File: config.mk
export PLATFORM = asap7
export DESIGN_NAME = ps2_host_tx
export DESIGN_NICKNAME = d
export VERILOG_FILES = /design/src/rtl/ps2_pkg.sv /design/src/rtl/ps2_line_filter.sv /design/src/rtl/ps2_host_tx.sv
export SDC_FILE = /design/constraint.sdc
export NUM_CORES = 1
export LEC_CHECK = 0
export ABC_AREA = 1
export BUFFER_PORTS_ARGS = -buffer_cell BUFx4_ASAP7_75t_R
export CAP_MARGIN = 15
export CORE_UTILIZATION = 60
export CORNER = WC
export CTS_BUF_LIST = BUFx2_ASAP7_75t_R
export DETAILED_ROUTE_END_ITERATION = 12
export HOLD_SLACK_MARGIN = 10.0
export PLACE_DENSITY = 0.91
export SYNTH_ARGS = -nofsm -noshare
export SYNTH_HDL_FRONTEND = slang
export SYNTH_SLANG_ARGS = --single-unit
File: constraint.sdc
# times in ps, capacitances in fF
create_clock -name clk25 -period 557 [get_ports clk25]
set_input_delay 111.4 -clock clk25 [delete_from_list [all_inputs] [get_ports clk25]]
set_output_delay 111.4 -clock clk25 [all_outputs]
set_load 2 [all_outputs]
File: src/rtl/ps2_pkg.sv
// Shared PS/2 definitions: FSM state codes, keyboard command bytes,
// default link timing and small constant helpers for counter sizing.
package ps2_pkg;

    // Host transmitter FSM state encoding
    typedef logic [2:0] state_t;

    localparam logic [2:0] IDLE      = 3'd0;
    localparam logic [2:0] INHIBIT   = 3'd1;
    localparam logic [2:0] REQ       = 3'd2;
    localparam logic [2:0] WAIT_CLK  = 3'd3;
    localparam logic [2:0] SHIFT     = 3'd4;
    localparam logic [2:0] ACK       = 3'd5;
    localparam logic [2:0] WAIT_IDLE = 3'd6;

    // Common keyboard command and response bytes
    localparam logic [7:0] CMD_SET_LED = 8'hED;
    localparam logic [7:0] CMD_ENABLE  = 8'hF4;
    localparam logic [7:0] CMD_RESET   = 8'hFF;
    localparam logic [7:0] RSP_ACK     = 8'hFA;

    // Default timing in 25 MHz clock cycles
    localparam int DEF_INHIBIT_CYC = 2500;    // 100 us clock inhibit
    localparam int DEF_REQ_CYC     = 25;      // data+clock low before clock release
    localparam int DEF_FILT_CYC    = 8;       // glitch filter depth
    localparam int DEF_START_TO    = 375000;  // 15 ms for device to start clocking
    localparam int DEF_FRAME_TO    = 50000;   // 2 ms for the rest of the frame

    // Bits needed for a counter that runs 0 .. n-1
    function automatic int cnt_width(input int n);
        return (n < 2) ? 1 : $clog2(n);
    endfunction

    // Largest of three values, used to size a shared timer
    function automatic int max3(input int a, input int b, input int c);
        int m;
        m = (a > b) ? a : b;
        return (m > c) ? m : c;
    endfunction

endpackage

File: src/rtl/ps2_line_filter.sv
// One PS/2 pad input: 2-FF synchronizer, FILT_CYC-deep glitch filter and a
// one-cycle strobe on each filtered 1->0 transition. Shared with the receiver.
module ps2_line_filter
    import ps2_pkg::*;
#(
    parameter int FILT_CYC = DEF_FILT_CYC
) (
    input  logic clk25,
    input  logic rst_n,
    input  logic pad,
    output logic level,
    output logic fall
);

    localparam int CW = cnt_width(FILT_CYC);

    logic [1:0]    sync;
    logic [CW-1:0] cnt;

    // Bring the asynchronous pad into the clock domain; idle line level is 1
    always_ff @(posedge clk25) begin
        if (!rst_n) begin
            sync <= 2'b11;
        end else begin
            sync <= {sync[0], pad};
        end
    end

    // Accept a new level only after FILT_CYC consecutive differing samples
    always_ff @(posedge clk25) begin
        if (!rst_n) begin
            level <= 1'b1;
            cnt   <= '0;
            fall  <= 1'b0;
        end else begin
            fall <= 1'b0;
            if (sync[1] != level) begin
                if (cnt == CW'(FILT_CYC - 1)) begin
                    level <= sync[1];
                    cnt   <= '0;
                    fall  <= level;
                end else begin
                    cnt <= cnt + CW'(1);
                end
            end else begin
                cnt <= '0;
            end
        end
    end

endmodule

File: src/rtl/ps2_host_tx.sv
// PS/2 host-to-device transmitter: inhibits the clock, requests to send,
// shifts a command byte with odd parity and stop on device clock edges and
// checks the device ACK. Lines are open-collector via registered enables.
module ps2_host_tx
    import ps2_pkg::*;
#(
    parameter int INHIBIT_CYC = DEF_INHIBIT_CYC,
    parameter int REQ_CYC     = DEF_REQ_CYC,
    parameter int FILT_CYC    = DEF_FILT_CYC,
    parameter int START_TO    = DEF_START_TO,
    parameter int FRAME_TO    = DEF_FRAME_TO
) (
    input  logic       clk25,
    input  logic       rst_n,
    input  logic       ps2c_in,
    input  logic       ps2d_in,
    output logic       ps2c_oe,
    output logic       ps2d_oe,
    input  logic [7:0] tx_data,
    input  logic       tx_valid,
    output logic       tx_ready,
    output logic       tx_busy,
    output logic       tx_done,
    output logic       tx_err,
    output logic       tx_err_to
);

    // One timer covers inhibit, request and start-timeout phases
    localparam int TW = cnt_width(max3(INHIBIT_CYC, REQ_CYC, START_TO));
    localparam int FW = cnt_width(FRAME_TO);

    state_t        state;
    logic [TW-1:0] timer;
    logic [FW-1:0] frame_cnt;
    logic [3:0]    bit_idx;
    logic [7:0]    data;
    logic          parity;

    logic c_level;
    logic c_fall;
    logic d_level;
    logic d_fall_unused;

    logic next_bit_low;
    logic in_frame;
    logic frame_expired;

    ps2_line_filter #(
        .FILT_CYC(FILT_CYC)
    ) u_filt_c (
        .clk25(clk25),
        .rst_n(rst_n),
        .pad  (ps2c_in),
        .level(c_level),
        .fall (c_fall)
    );

    ps2_line_filter #(
        .FILT_CYC(FILT_CYC)
    ) u_filt_d (
        .clk25(clk25),
        .rst_n(rst_n),
        .pad  (ps2d_in),
        .level(d_level),
        .fall (d_fall_unused)
    );

    assign tx_ready      = (state == IDLE);
    assign tx_busy       = (state != IDLE);
    assign in_frame      = (state == SHIFT) || (state == ACK) || (state == WAIT_IDLE);
    assign frame_expired = in_frame && (frame_cnt == FW'(FRAME_TO - 1));

    // Select the drive level for the bit presented on the next falling edge
    always_comb begin
        next_bit_low = 1'b0;
        if ((bit_idx >= 4'd1) && (bit_idx <= 4'd7)) begin
            next_bit_low = ~data[bit_idx[2:0]];
        end else if (bit_idx == 4'd8) begin
            next_bit_low = ~parity;
        end
    end

    // Transfer sequencer; a frame timeout overrides any edge in the same cycle
    always_ff @(posedge clk25) begin
        if (!rst_n) begin
            state     <= IDLE;
            timer     <= '0;
            frame_cnt <= '0;
            bit_idx   <= '0;
            data      <= '0;
            parity    <= 1'b0;
            ps2c_oe   <= 1'b0;
            ps2d_oe   <= 1'b0;
            tx_done   <= 1'b0;
            tx_err    <= 1'b0;
            tx_err_to <= 1'b0;
        end else begin
            tx_done   <= 1'b0;
            tx_err    <= 1'b0;
            tx_err_to <= 1'b0;

            if (frame_expired) begin
                tx_err    <= 1'b1;
                tx_err_to <= 1'b1;
                ps2c_oe   <= 1'b0;
                ps2d_oe   <= 1'b0;
                state     <= IDLE;
            end else begin
                case (state)
                    IDLE: begin
                        timer     <= '0;
                        frame_cnt <= '0;
                        bit_idx   <= '0;
                        ps2c_oe   <= 1'b0;
                        ps2d_oe   <= 1'b0;
                        if (tx_valid) begin
                            data    <= tx_data;
                            parity  <= ~^tx_data;
                            ps2c_oe <= 1'b1;
                            state   <= INHIBIT;
                        end
                    end

                    INHIBIT: begin
                        if (timer == TW'(INHIBIT_CYC - 1)) begin
                            timer   <= '0;
                            ps2d_oe <= 1'b1;
                            state   <= REQ;
                        end else begin
                            timer <= timer + TW'(1);
                        end
                    end

                    REQ: begin
                        if (timer == TW'(REQ_CYC - 1)) begin
                            timer   <= '0;
                            ps2c_oe <= 1'b0;
                            state   <= WAIT_CLK;
                        end else begin
                            timer <= timer + TW'(1);
                        end
                    end

                    WAIT_CLK: begin
                        if (c_fall) begin
                            ps2d_oe   <= ~data[0];
                            bit_idx   <= 4'd1;
                            timer     <= '0;
                            frame_cnt <= '0;
                            state     <= SHIFT;
                        end else if (timer == TW'(START_TO - 1)) begin
                            tx_err    <= 1'b1;
                            tx_err_to <= 1'b1;
                            ps2c_oe   <= 1'b0;
                            ps2d_oe   <= 1'b0;
                            state     <= IDLE;
                        end else begin
                            timer <= timer + TW'(1);
                        end
                    end

                    SHIFT: begin
                        frame_cnt <= frame_cnt + FW'(1);
                        if (c_fall) begin
                            ps2d_oe <= next_bit_low;
                            bit_idx <= bit_idx + 4'd1;
                            if (bit_idx == 4'd9) begin
                                state <= ACK;
                            end
                        end
                    end

                    ACK: begin
                        frame_cnt <= frame_cnt + FW'(1);
                        if (c_fall) begin
                            if (!d_level) begin
                                state <= WAIT_IDLE;
                            end else begin
                                tx_err  <= 1'b1;
                                ps2c_oe <= 1'b0;
                                ps2d_oe <= 1'b0;
                                state   <= IDLE;
                            end
                        end
                    end

                    WAIT_IDLE: begin
                        frame_cnt <= frame_cnt + FW'(1);
                        if (c_level && d_level) begin
                            tx_done <= 1'b1;
                            state   <= IDLE;
                        end
                    end

                    default: begin
                        ps2c_oe <= 1'b0;
                        ps2d_oe <= 1'b0;
                        state   <= IDLE;
                    end
                endcase
            end
        end
    end

endmodule

==> impl_results.md, run 1 <==
- Startpoint types: register
- Power Density: 4740 nW/um^2
- Clock transition at path regs: 54 ps
- Post-DP HPWL: 884 um
- Seq pwr share: 41.6%
- Initial DRC count: 66
- Cell Count, Final, Fillers Out: 655
- Port bufs: 19
- Syn_nets: 568
- Slowest stage delay, CP: 143 ps
- Most frequent cells in the layout: NAND2x1, DFFHQNx1, INVx1
- Share of layout cells above drive strength 1: 26.2%
- Clk root buf: BUFx2
- Residual DRC: 0
- Largest net degree at the start of global routing: 28
- Leakage Power: 871 nW
- Hold Path Depth: 2
- Cell breakdown of the critical path: INVx11 > OAI21x1 > NOR2x2 > NAND3x2 > OAI21x1 > NOR2x2 > OR2x4 > AOI21x1
- Max-Cap Viols: 0
- Fmax achieved: 1860 MHz
- Final setup violation count: 0
- Starting density of the core: 61.5%
- CP arrival: 631 ps
- Final Util: 64.9%
- #FFs+latches synth: 69
- Register-to-Register Path Depth: 8
- Drt first pass iters: 2
- First-pass GRT wire length: 1.93 mm
- Hold_buf cts: 0
- Row count: 39
- Syn_area_per_cell: 0.125 um^2
- Synth warn: 1
- CTS Buf Count: 9
- Routed Antenna Nets: 0
- Internal power: 204 uW
- Clock Skew: 10.6 ps
- Htree depth: 3
- HP Class: in2reg
- Switching power: 141 uW
- Die area: 162 um^2
- Worst EP required: 650 ps
- Mapped Area: 69.2 um^2
- Cts repair resizes: 0
- Worst Setup End Kind: register
- Final Cycle Share: 96.7%
- Final hold vios: 0
- Critical-path top delay cell: DFFHQNx1
- Max Slew Vio Count: 0
- Global route total overflow: 0
- Worst hold slack: 52.2 ps
- Worst Setup Path Type: reg2reg
- GP Congestion: 0.541
- Status: finished, final reports clean
- Maximum vdd ir drop: 3450 uV
- Library cells used by synthesis: 33
- WL M3: 590 um
- Nets: 586
- Synth top area share: 29.1%
- Setup bufs post-CTS: 0
- Inst Count DP: 640
- Synth top area cells: DFFHQNx1, NAND2x1, AOI21x1
- Clk sinks: 69
- Sequential element share of the synthesized area: 29.1%
- M4 WL post-DR: 86 um
- Core Region: 113 um^2
- Vias per cell: 6.78
- DR WL/cell: 1.72 um
- Clk buf depth: 2
- TritonCTS clock tree: done
- Cell count after synthesis: 555
- Dominant cell type by area after synthesis: DFFHQNx1
- Commonest non-fill, non-tap cell in the layout: NAND2x1
- Setup TNS: 0 ps
- Layout area overhead: 5.60%
- Ports: 20
- Total Power: 346 uW
- M2 wire length: 429 um
- Via count: 4439
- GR Util All Layers: 8.99%
- Number of diodes: 0
- Worst skew pair latency: 99 ps
- Sw Share: 40.8%
- Die Wd: 12.7 um
- Die Ht: 12.7 um
- Vias in the first global route: 4289
- RSZ-0062 raised after global routing: false
- Max_slew headroom: 41.9%
- Slew @ Worst Pin: 186 ps
- Combinational share of power: 42.5%
- Routed wire length: 1.13 mm
- Clk pwr share: 15.9%
- Min cycle time layout: 538 ps
- Worst-path maximum fanout: 18
cells by family after synthesis:
family	Yosys count	synth area share [%]
AND/OR/NAND/NOR	262	39.4
AO/OA/AOI/OAI	117	19.0
buffers and inverters	85	7.39
flip-flops	69	29.1
XOR/XNOR	22	5.10
per-stage QoR:
stage | instance area [um^2] | setup WS [ps]
after floorplan | 69.2 | 100
after global placement | 72.1 | 40.6
after detailed placement | 72.1 | 33.2
after CTS | 73.1 | 22.2
after global routing | 73.1 | 0.341
final | 73.1 | 18.5
worst max-delay path, delay by kind of cell, from the launching register on:
family | cells | cell delay [ps]
compound gates | 3 | 93
buf+inv | 1 | 31
simple gates | 4 | 257
flops | 1 | 143
synth_stat cells (all sizes together):
| master | number |
|---|---|
| AO21 | 16 |
| AND3 | 28 |
| AND2 | 23 |
| OR2 | 10 |
| OA211 | 6 |
| NOR3 | 4 |
| INV | 66 |
| AOI211 | 4 |
| NAND2 | 88 |
| NOR2 | 61 |
| AOI22 | 2 |
| XOR2 | 18 |
| AOI21 | 43 |
| AND5 | 2 |
| OR3 | 8 |
| NAND3 | 33 |
| AND4 | 5 |
| XNOR2 | 4 |
| OA21 | 22 |
| OAI21 | 24 |
| DFFHQN | 69 |
| BUF | 19 |
flip-flops by register name, indices dropped and copies added, names as in the netlist:
name / count
u_filt_c.cnt: 3
state: 3
data: 8
parity: 1
ps2c_oe: 1
bit_idx: 4
ps2d_oe: 1
u_filt_c.fall: 1
u_filt_c.level: 1
u_filt_d.sync: 2
frame_cnt: 16
tx_err_to: 1
tx_err: 1
u_filt_c.sync: 2
u_filt_d.level: 1
tx_done: 1
timer: 19
u_filt_d.cnt: 3
routing by layer:
| layer | part of all wire [%] | GRT usage [%] |
|---|---|---|
| M7 | 0 | 0 |
| M6 | 0 | 0 |
| M5 | 1.8 | 2.50 |
| M4 | 7.6 | 2.15 |
| M3 | 52 | 19.3 |
| M2 | 38 | 19.6 |
path summary, 6_finish.rpt:
check | start | endpoint | slack [ps]
worst min-delay path | ps2d_in | u_filt_d.sync[0] | 52
worst max register to register | state[2] | timer[16] | 19
worst min register to register | u_filt_d.sync[0] | u_filt_d.sync[1] | 69
worst max-delay path | state[2] | timer[16] | 19
power by group through the flow:
stage / clock network [mW] / logic (mW) / registers [mW]
floorplan: 0 / 0.131 / 0.148
global placement: 0 / 0.145 / 0.149
detailed placement: 0 / 0.147 / 0.149
CTS: 0.0562 / 0.147 / 0.144
global route: 0.0601 / 0.154 / 0.145
finish: 0.0551 / 0.147 / 0.144
layout make-up:
type	count	area (um^2)
well taps	78	2.27
clock buffers	9	0.656
clock inverters	6	0.379
fillers	532	39.5
repair buffers	26	2.52
multi-input cells	401	44.0
inverters	66	3.16
flip-flops and latches	69	20.1
Note: power is estimated with default switching activity, not from simulation.
==> run 2: changes to the inputs <==
--- a/config.mk
+++ b/config.mk
@@ -8,6 +8,7 @@
 export ABC_AREA = 1
 export BUFFER_PORTS_ARGS = -buffer_cell BUFx4_ASAP7_75t_R
 export CAP_MARGIN = 15
+export CORE_MARGIN = 3
 export CORE_UTILIZATION = 60
 export CORNER = WC
 export CTS_BUF_LIST = BUFx2_ASAP7_75t_R
@@ -16,4 +17,6 @@
 export PLACE_DENSITY = 0.91
 export SYNTH_ARGS = -nofsm -noshare
 export SYNTH_HDL_FRONTEND = slang
+export SYNTH_HIERARCHICAL = 1
+export SYNTH_MINIMUM_KEEP_SIZE = 0
 export SYNTH_SLANG_ARGS = --single-unit
==> run 2 against run 1 <==
Setup slack gained 12 ps; maximum frequency grew 2.4%; sequential share of layout area shrank 0.80 points; first-iteration DRC count grew 4.5%; total power grew 1.0%; final area grew 3.0%; clock power grew 4.7%; synthesized area grew 2.4%; final cell count grew 3.2%; synthesized cell count grew 2.9%; combinational power grew 3%.
==> impl_results.md, run 2 <==
- Setup bufs post-CTS: 0 (unchanged)
- Leakage Power: 916 nW (+5.2%)
- Hold_buf cts: 0 (unchanged)
- Internal power: 202 uW (-1.2%)
- Worst Setup EP: timer[15]
- Most frequent cells in the layout: NAND2x1, DFFHQNx1, INVx1
- DR WL/cell: 1.71 um (-0.44%)
- Reg2reg end: timer[15]
- M3 Usage GRT: 10.0% (-9.2 points)
- Max FFs per register: 19 (unchanged)
- Maximum vdd ir drop: 3400 uV (-1.7%)
- Routed Antenna Nets: 0 (unchanged)
- TritonCTS clock tree: done
- Worst-path maximum fanout: 25 (+7)
- Seq pwr share: 40.4% (-1.2 points)
- Max_slew headroom: 37.9% (-4.1 points)
- Final Cycle Share: 94.4% (-2.2 points)
- Layout area overhead: 6.23%
- Number of diodes: 0 (unchanged)
- Power Density: 4650 nW/um^2 (-1.9%)
- Post-Place Setup Slack: 45.9 ps (+12.7 ps)
- Final WS setup: 31.0 ps (+12.4 ps)
- Register-to-Register Path Depth: 10 (+2)
- CTS Buf Count: 9 (unchanged)
- Worst Setup Path Type: reg2reg
- Max-Cap Viols: 0 (unchanged)
- Cts repair resizes: 0 (unchanged)
- Fill cell count: 558 (+4.9%)
- Die area: 284 um^2 (+75%)
- Via count: 4531 (+2.1%)
- GR peak layer: M2
- Global route total overflow: 0 (unchanged)
- First-pass GRT wire length: 1.96 mm (+1.2%)
- Clock transition at path regs: 55 ps (about the same)
- Mapped Area: 70.9 um^2 (+2.4%)
- Clk sinks: 69 (unchanged)
- Worst skew pair latency: 102 ps (+2 ps)
- Status: finished, final reports clean
- Sw Share: 42.1% (+1.3 points)
- Cell count after synthesis: 571 (+2.9%)
- Die Ht: 16.9 um (+32%)
- Vias per cell: 6.70 (-1.1%)
- Vias in the first global route: 4339 (+1.2%)
- Syn_area_per_cell: 0.124 um^2 (-0.49%)
- Most flops, register: timer
- Starting density of the core: 62.3% (+0.83 points)
- Ports: 20 (unchanged)
- Final setup violation count: 0 (unchanged)
- GR Util All Layers: 5.12% (-3.9 points)
- Clock Skew: 9.59 ps (-1.05 ps)
- Initial DRC count: 69 (+4.5%)
- Clk root buf: BUFx2
- Largest net degree at the start of global routing: 30 (+7.1%)
- Setup TNS: 0 ps (unchanged)
- Clk buf depth: 2 (unchanged)
- Fmax achieved: 1900 MHz (+2.4%)
- GR Layer Usage M2: 11.1% (-8.5 points)
- Setup slack, reg-to-reg: 31 ps (+12 ps)
- Nets: 606 (+3.4%)
- Residual DRC: 0 (unchanged)
- Routed wire length: 1.16 mm (+2.8%)
- Switching power: 147 uW (+4.2%)
- Syn_nets: 584 (+2.8%)
- Row count: 39 (unchanged)
- Commonest non-fill, non-tap cell in the layout: NAND2x1
- Worst EP required: 632 ps (-18 ps)
- Top Registers: timer x19, frame_cnt x16, data x8
- Core Region: 114 um^2 (+1.0%)
- Combinational share of power: 43.2% (+0.7 points)
- RR Startpoint: state[0]
- Slew @ Worst Pin: 199 ps (+13.0 ps)
- Port bufs: 19 (unchanged)
- Final hold vios: 0 (unchanged)
- CP arrival: 601 ps (-30 ps)
- M4 usage: 1.86% (-0.29 points)
- Startpoint types: register
- CP startpoint: state[0]
- Htree depth: 3 (unchanged)
- Die Wd: 16.9 um (+32%)
- Max Slew Vio Count: 0 (unchanged)
- Clk pwr share: 16.5% (+0.6 points)
- HP Class: in2reg
- Min cycle time layout: 526 ps (-12.4 ps)
- Worst Setup End Kind: register
- Synth warn: 34 (+33)
- Post-DP HPWL: 921 um (+4.1%)
- Share of layout cells above drive strength 1: 28.3% (+2.1 points)
- GP Congestion: 0.559 (+3.3%)
- RSZ-0062 raised after global routing: false
- Drt first pass iters: 5 (+3)
## run 2: power by group through the flow
stage	logic [mW]	clock network (mW)	registers, mW
after floorplan	0.140	0	0.145
after global placement	0.150	0	0.146
after detailed placement	0.151	0	0.147
after CTS	0.152	0.0587	0.141
after global routing	0.158	0.0625	0.142
final	0.151	0.0577	0.141
## run 2: worst min-delay path by stage
stage / slack [ps] / startpoint / cells past startpoint / end
2_1_floorplan: 67 / u_filt_c/sync[0] / 1 / u_filt_c/sync[1]
3_3_place_gp: 69 / u_filt_c/sync[0] / 1 / u_filt_c/sync[1]
3_5_place_dp: 69 / u_filt_c/sync[0] / 1 / u_filt_c/sync[1]
4_1_cts: 44 / ps2d_in / 2 / u_filt_d/sync[0]
5_1_grt: 38 / ps2d_in / 2 / u_filt_d/sync[0]
6_report: 49 / ps2d_in / 2 / u_filt_d/sync[0]
## run 2: layout make-up
type,count,area [um^2],area share (%)
timing repair buffer,29,2.84,3.78
inverter,71,3.31,4.40
tap,78,2.27,3.02
clock buffer,10,0.729,0.968
clock inverter,6,0.394,0.523
sequential,69,20.1,26.7
multi-input combinational,413,45.6,60.6
## run 2: critical path, cell delays in order, from the launching register on
cell,delay [ps]
DFFHQNx1,118
INVx2,38
AND3x1,66
AND2x4,46
INVx4,18
OAI21x1,32
NOR2x2,22
BUFx6f,45
INVx1,60
NAND2x1,27
AOI21x1,21
## run 2: layer usage
metal  wire, um  vias up
M6            0        0
M2          464     2461
M1            -     1874
M3          569      168
M4           75       28
M5           47        0
M7            0        -
## run 2: stage by stage
stage | hold slack [ps] | cells | cell area, um^2 | utilization (%) | power, mW
finish | 49.2 | 676 | 75.3 | 66.2 | 0.350
global route | 38.0 | 676 | 75.3 | 66.2 | 0.363
CTS | 44.2 | 676 | 75.3 | 66.2 | 0.352
detailed placement | 68.5 | 660 | 74.2 | 65.2 | 0.298
global placement | 68.6 | 660 | 74.2 | 65.2 | 0.296
floorplan | 66.8 | 571 | 70.9 | - | 0.285
==> run 3: changes to the inputs <==
--- a/config.mk
+++ b/config.mk
@@ -14,7 +14,7 @@
 export CTS_BUF_LIST = BUFx2_ASAP7_75t_R
 export DETAILED_ROUTE_END_ITERATION = 12
 export HOLD_SLACK_MARGIN = 10.0
-export PLACE_DENSITY = 0.91
+export PLACE_DENSITY = 0.8
 export SYNTH_ARGS = -nofsm -noshare
 export SYNTH_HDL_FRONTEND = slang
 export SYNTH_HIERARCHICAL = 1
==> run 3 against run 2 <==
Critical path depth shrank 1; first-iteration DRC count grew 67%; combinational power is essentially flat; non-clock buffer count grew 1; setup slack gained 9.7 ps; final area is essentially flat; total power shrank 0.27%; register-to-register slack gained 9.7 ps.
==> impl_results.md, run 3 (same netlist as run 2, synthesis figures left out) <==
- Clk buf depth: 2 (unchanged)
- Maximum vdd ir drop: 3050 uV (-10%)
- Worst-path maximum fanout: 11 (-56%)
- CP arrival: 590 ps (-11 ps)
- Die Ht: 16.9 um (unchanged)
- Commonest non-fill, non-tap cell in the layout: NAND2x1
- Global route total overflow: 0 (unchanged)
- Core Region: 114 um^2 (unchanged)
- Clk sinks: 69 (unchanged)
- GP Congestion: 0.578 (+3.3%)
- Post-DP HPWL: 916 um (-0.48%)
- First-pass GRT wire length: 1.98 mm (+0.92%)
- Max Slew Vio Count: 0 (unchanged)
- Status: finished, final reports clean
- Clk root buf: BUFx2
- Htree depth: 3 (unchanged)
- CP startpoint: state[1]
- Worst Setup Path Type: reg2reg
- Worst skew pair latency: 99 ps (-3 ps)
- Starting density of the core: 62.3% (unchanged)
- Routed Antenna Nets: 0 (unchanged)
- Setup TNS: 0 ps (unchanged)
- Top Registers: timer x19, frame_cnt x16, data x8
- Worst EP required: 631 ps (about the same)
- Min cycle time layout: 516 ps (-9.67 ps)
- HP Class: in2reg
- Power Density: 4640 nW/um^2 (-0.19%)
- Post-Place Setup Slack: 53.7 ps (+7.79 ps)
- Vias per cell: 6.66 (-0.70%)
- Slew @ Worst Pin: 184 ps (-15.0 ps)
- Die area: 284 um^2 (unchanged)
- Share of layout cells above drive strength 1: 28.4% (+0.12 points)
- Final setup violation count: 0 (unchanged)
- Ports: 20 (unchanged)
- Vias in the first global route: 4389 (+1.2%)
- Most frequent cells in the layout: NAND2x1, DFFHQNx1, INVx1
- Routed wire length: 1.17 mm (+1.0%)
- TritonCTS clock tree: done
- Final WS setup: 40.7 ps (+9.67 ps)
- Initial DRC count: 115 (+67%)
- Hold_buf cts: 0 (unchanged)
- Port bufs: 19 (unchanged)
- Setup bufs post-CTS: 0 (unchanged)
- RR Startpoint: state[1]
- Drt first pass iters: 4 (-1)
- Most flops, register: timer
- Final Cycle Share: 92.7% (-1.7 points)
- Final hold vios: 0 (unchanged)
- Startpoint types: register
- Die Wd: 16.9 um (unchanged)
- Clock transition at path regs: 55 ps (about the same)
- RSZ-0062 raised after global routing: false
- Number of diodes: 0 (unchanged)
- Max-Cap Viols: 0 (unchanged)
- Final Util: 66.1% (about the same)
- Largest net degree at the start of global routing: 31 (+3.3%)
- Max FFs per register: 19 (unchanged)
- DR WL/cell: 1.73 um (+0.89%)
- Leakage Power: 913 nW (-0.40%)
- Clock Skew: 10.5 ps (+0.926 ps)
- Fmax achieved: 1940 MHz (+1.9%)
- GR Util All Layers: 5.16% (+0.039 points)
- Hold path startpoint: ps2d_in
- CTS Buf Count: 9 (unchanged)
- Nets: 607 (+0.17%)
- Row count: 39 (unchanged)
- Max_slew headroom: 42.6% (+4.7 points)
- Layout area overhead: 6.15% (about the same)
- Cts repair resizes: 0 (unchanged)
- Worst Setup End Kind: register
- Via count: 4506 (-0.55%)
- Residual DRC: 0 (unchanged)
## run 3: cell type report
cell class | instances | area (um^2)
clock inverters | 6 | 0.379
repair buffers | 30 | 2.80
inverters | 71 | 3.31
fillers | 606 | 38.5
multi-input cells | 413 | 45.6
clock buffers | 10 | 0.729
well taps | 78 | 2.27
flip-flops and latches | 69 | 20.1
## run 3: where the power goes
group | internal, mW | switching [mW] | leakage, nW | total, mW
combinational | 0.0532 | 0.0972 | 716 | 0.151
clock | 0.0168 | 0.0406 | 14.4 | 0.0574
sequential | 0.132 | 0.00854 | 182 | 0.141
## run 3: metal layers
| layer | up-vias | wire (um) | global-route usage, % |
|---|---|---|---|
| M1 | 1876 | - | - |
| M2 | 2450 | 463 | 11.4 |
| M3 | 151 | 591 | 10.3 |
| M4 | 29 | 80 | 1.40 |
| M5 | 0 | 33 | 1.76 |
| M6 | 0 | 0 | 0 |
| M7 | - | 0 | 0 |
## run 3: critical path, cell delays in order (launching register included)
cell      delay (ps)
DFFHQNx1         113
INVx2             39
AND3x1            79
AND2x4            51
INVx4             19
OAI21x1           33
NOR2x2            25
BUFx2             61
OR2x2             50
AOI21x1           16
## run 3: stage by stage
stage                     std cells  cell area (um^2)  hold slack [ps]  power, mW
after detailed placement        661              74.1             68.0      0.298
after floorplan                 571              70.9             66.8      0.285
final                           677              75.2             51.5      0.349
after global routing            677              75.2             39.6      0.363
after global placement          661              74.1             67.5      0.296
after CTS                       677              75.2             47.9      0.352
## run 3: worst paths after layout
| kind | slack (ps) | cells after the start | end |
|---|---|---|---|
| worst max register to register | 41 | 9 | timer[4] |
| worst min register to register | 67 | 1 | u_filt_c/sync[1] |
| worst max-delay path | 41 | 9 | timer[4] |
| worst min-delay path | 52 | 2 | u_filt_d/sync[0] |
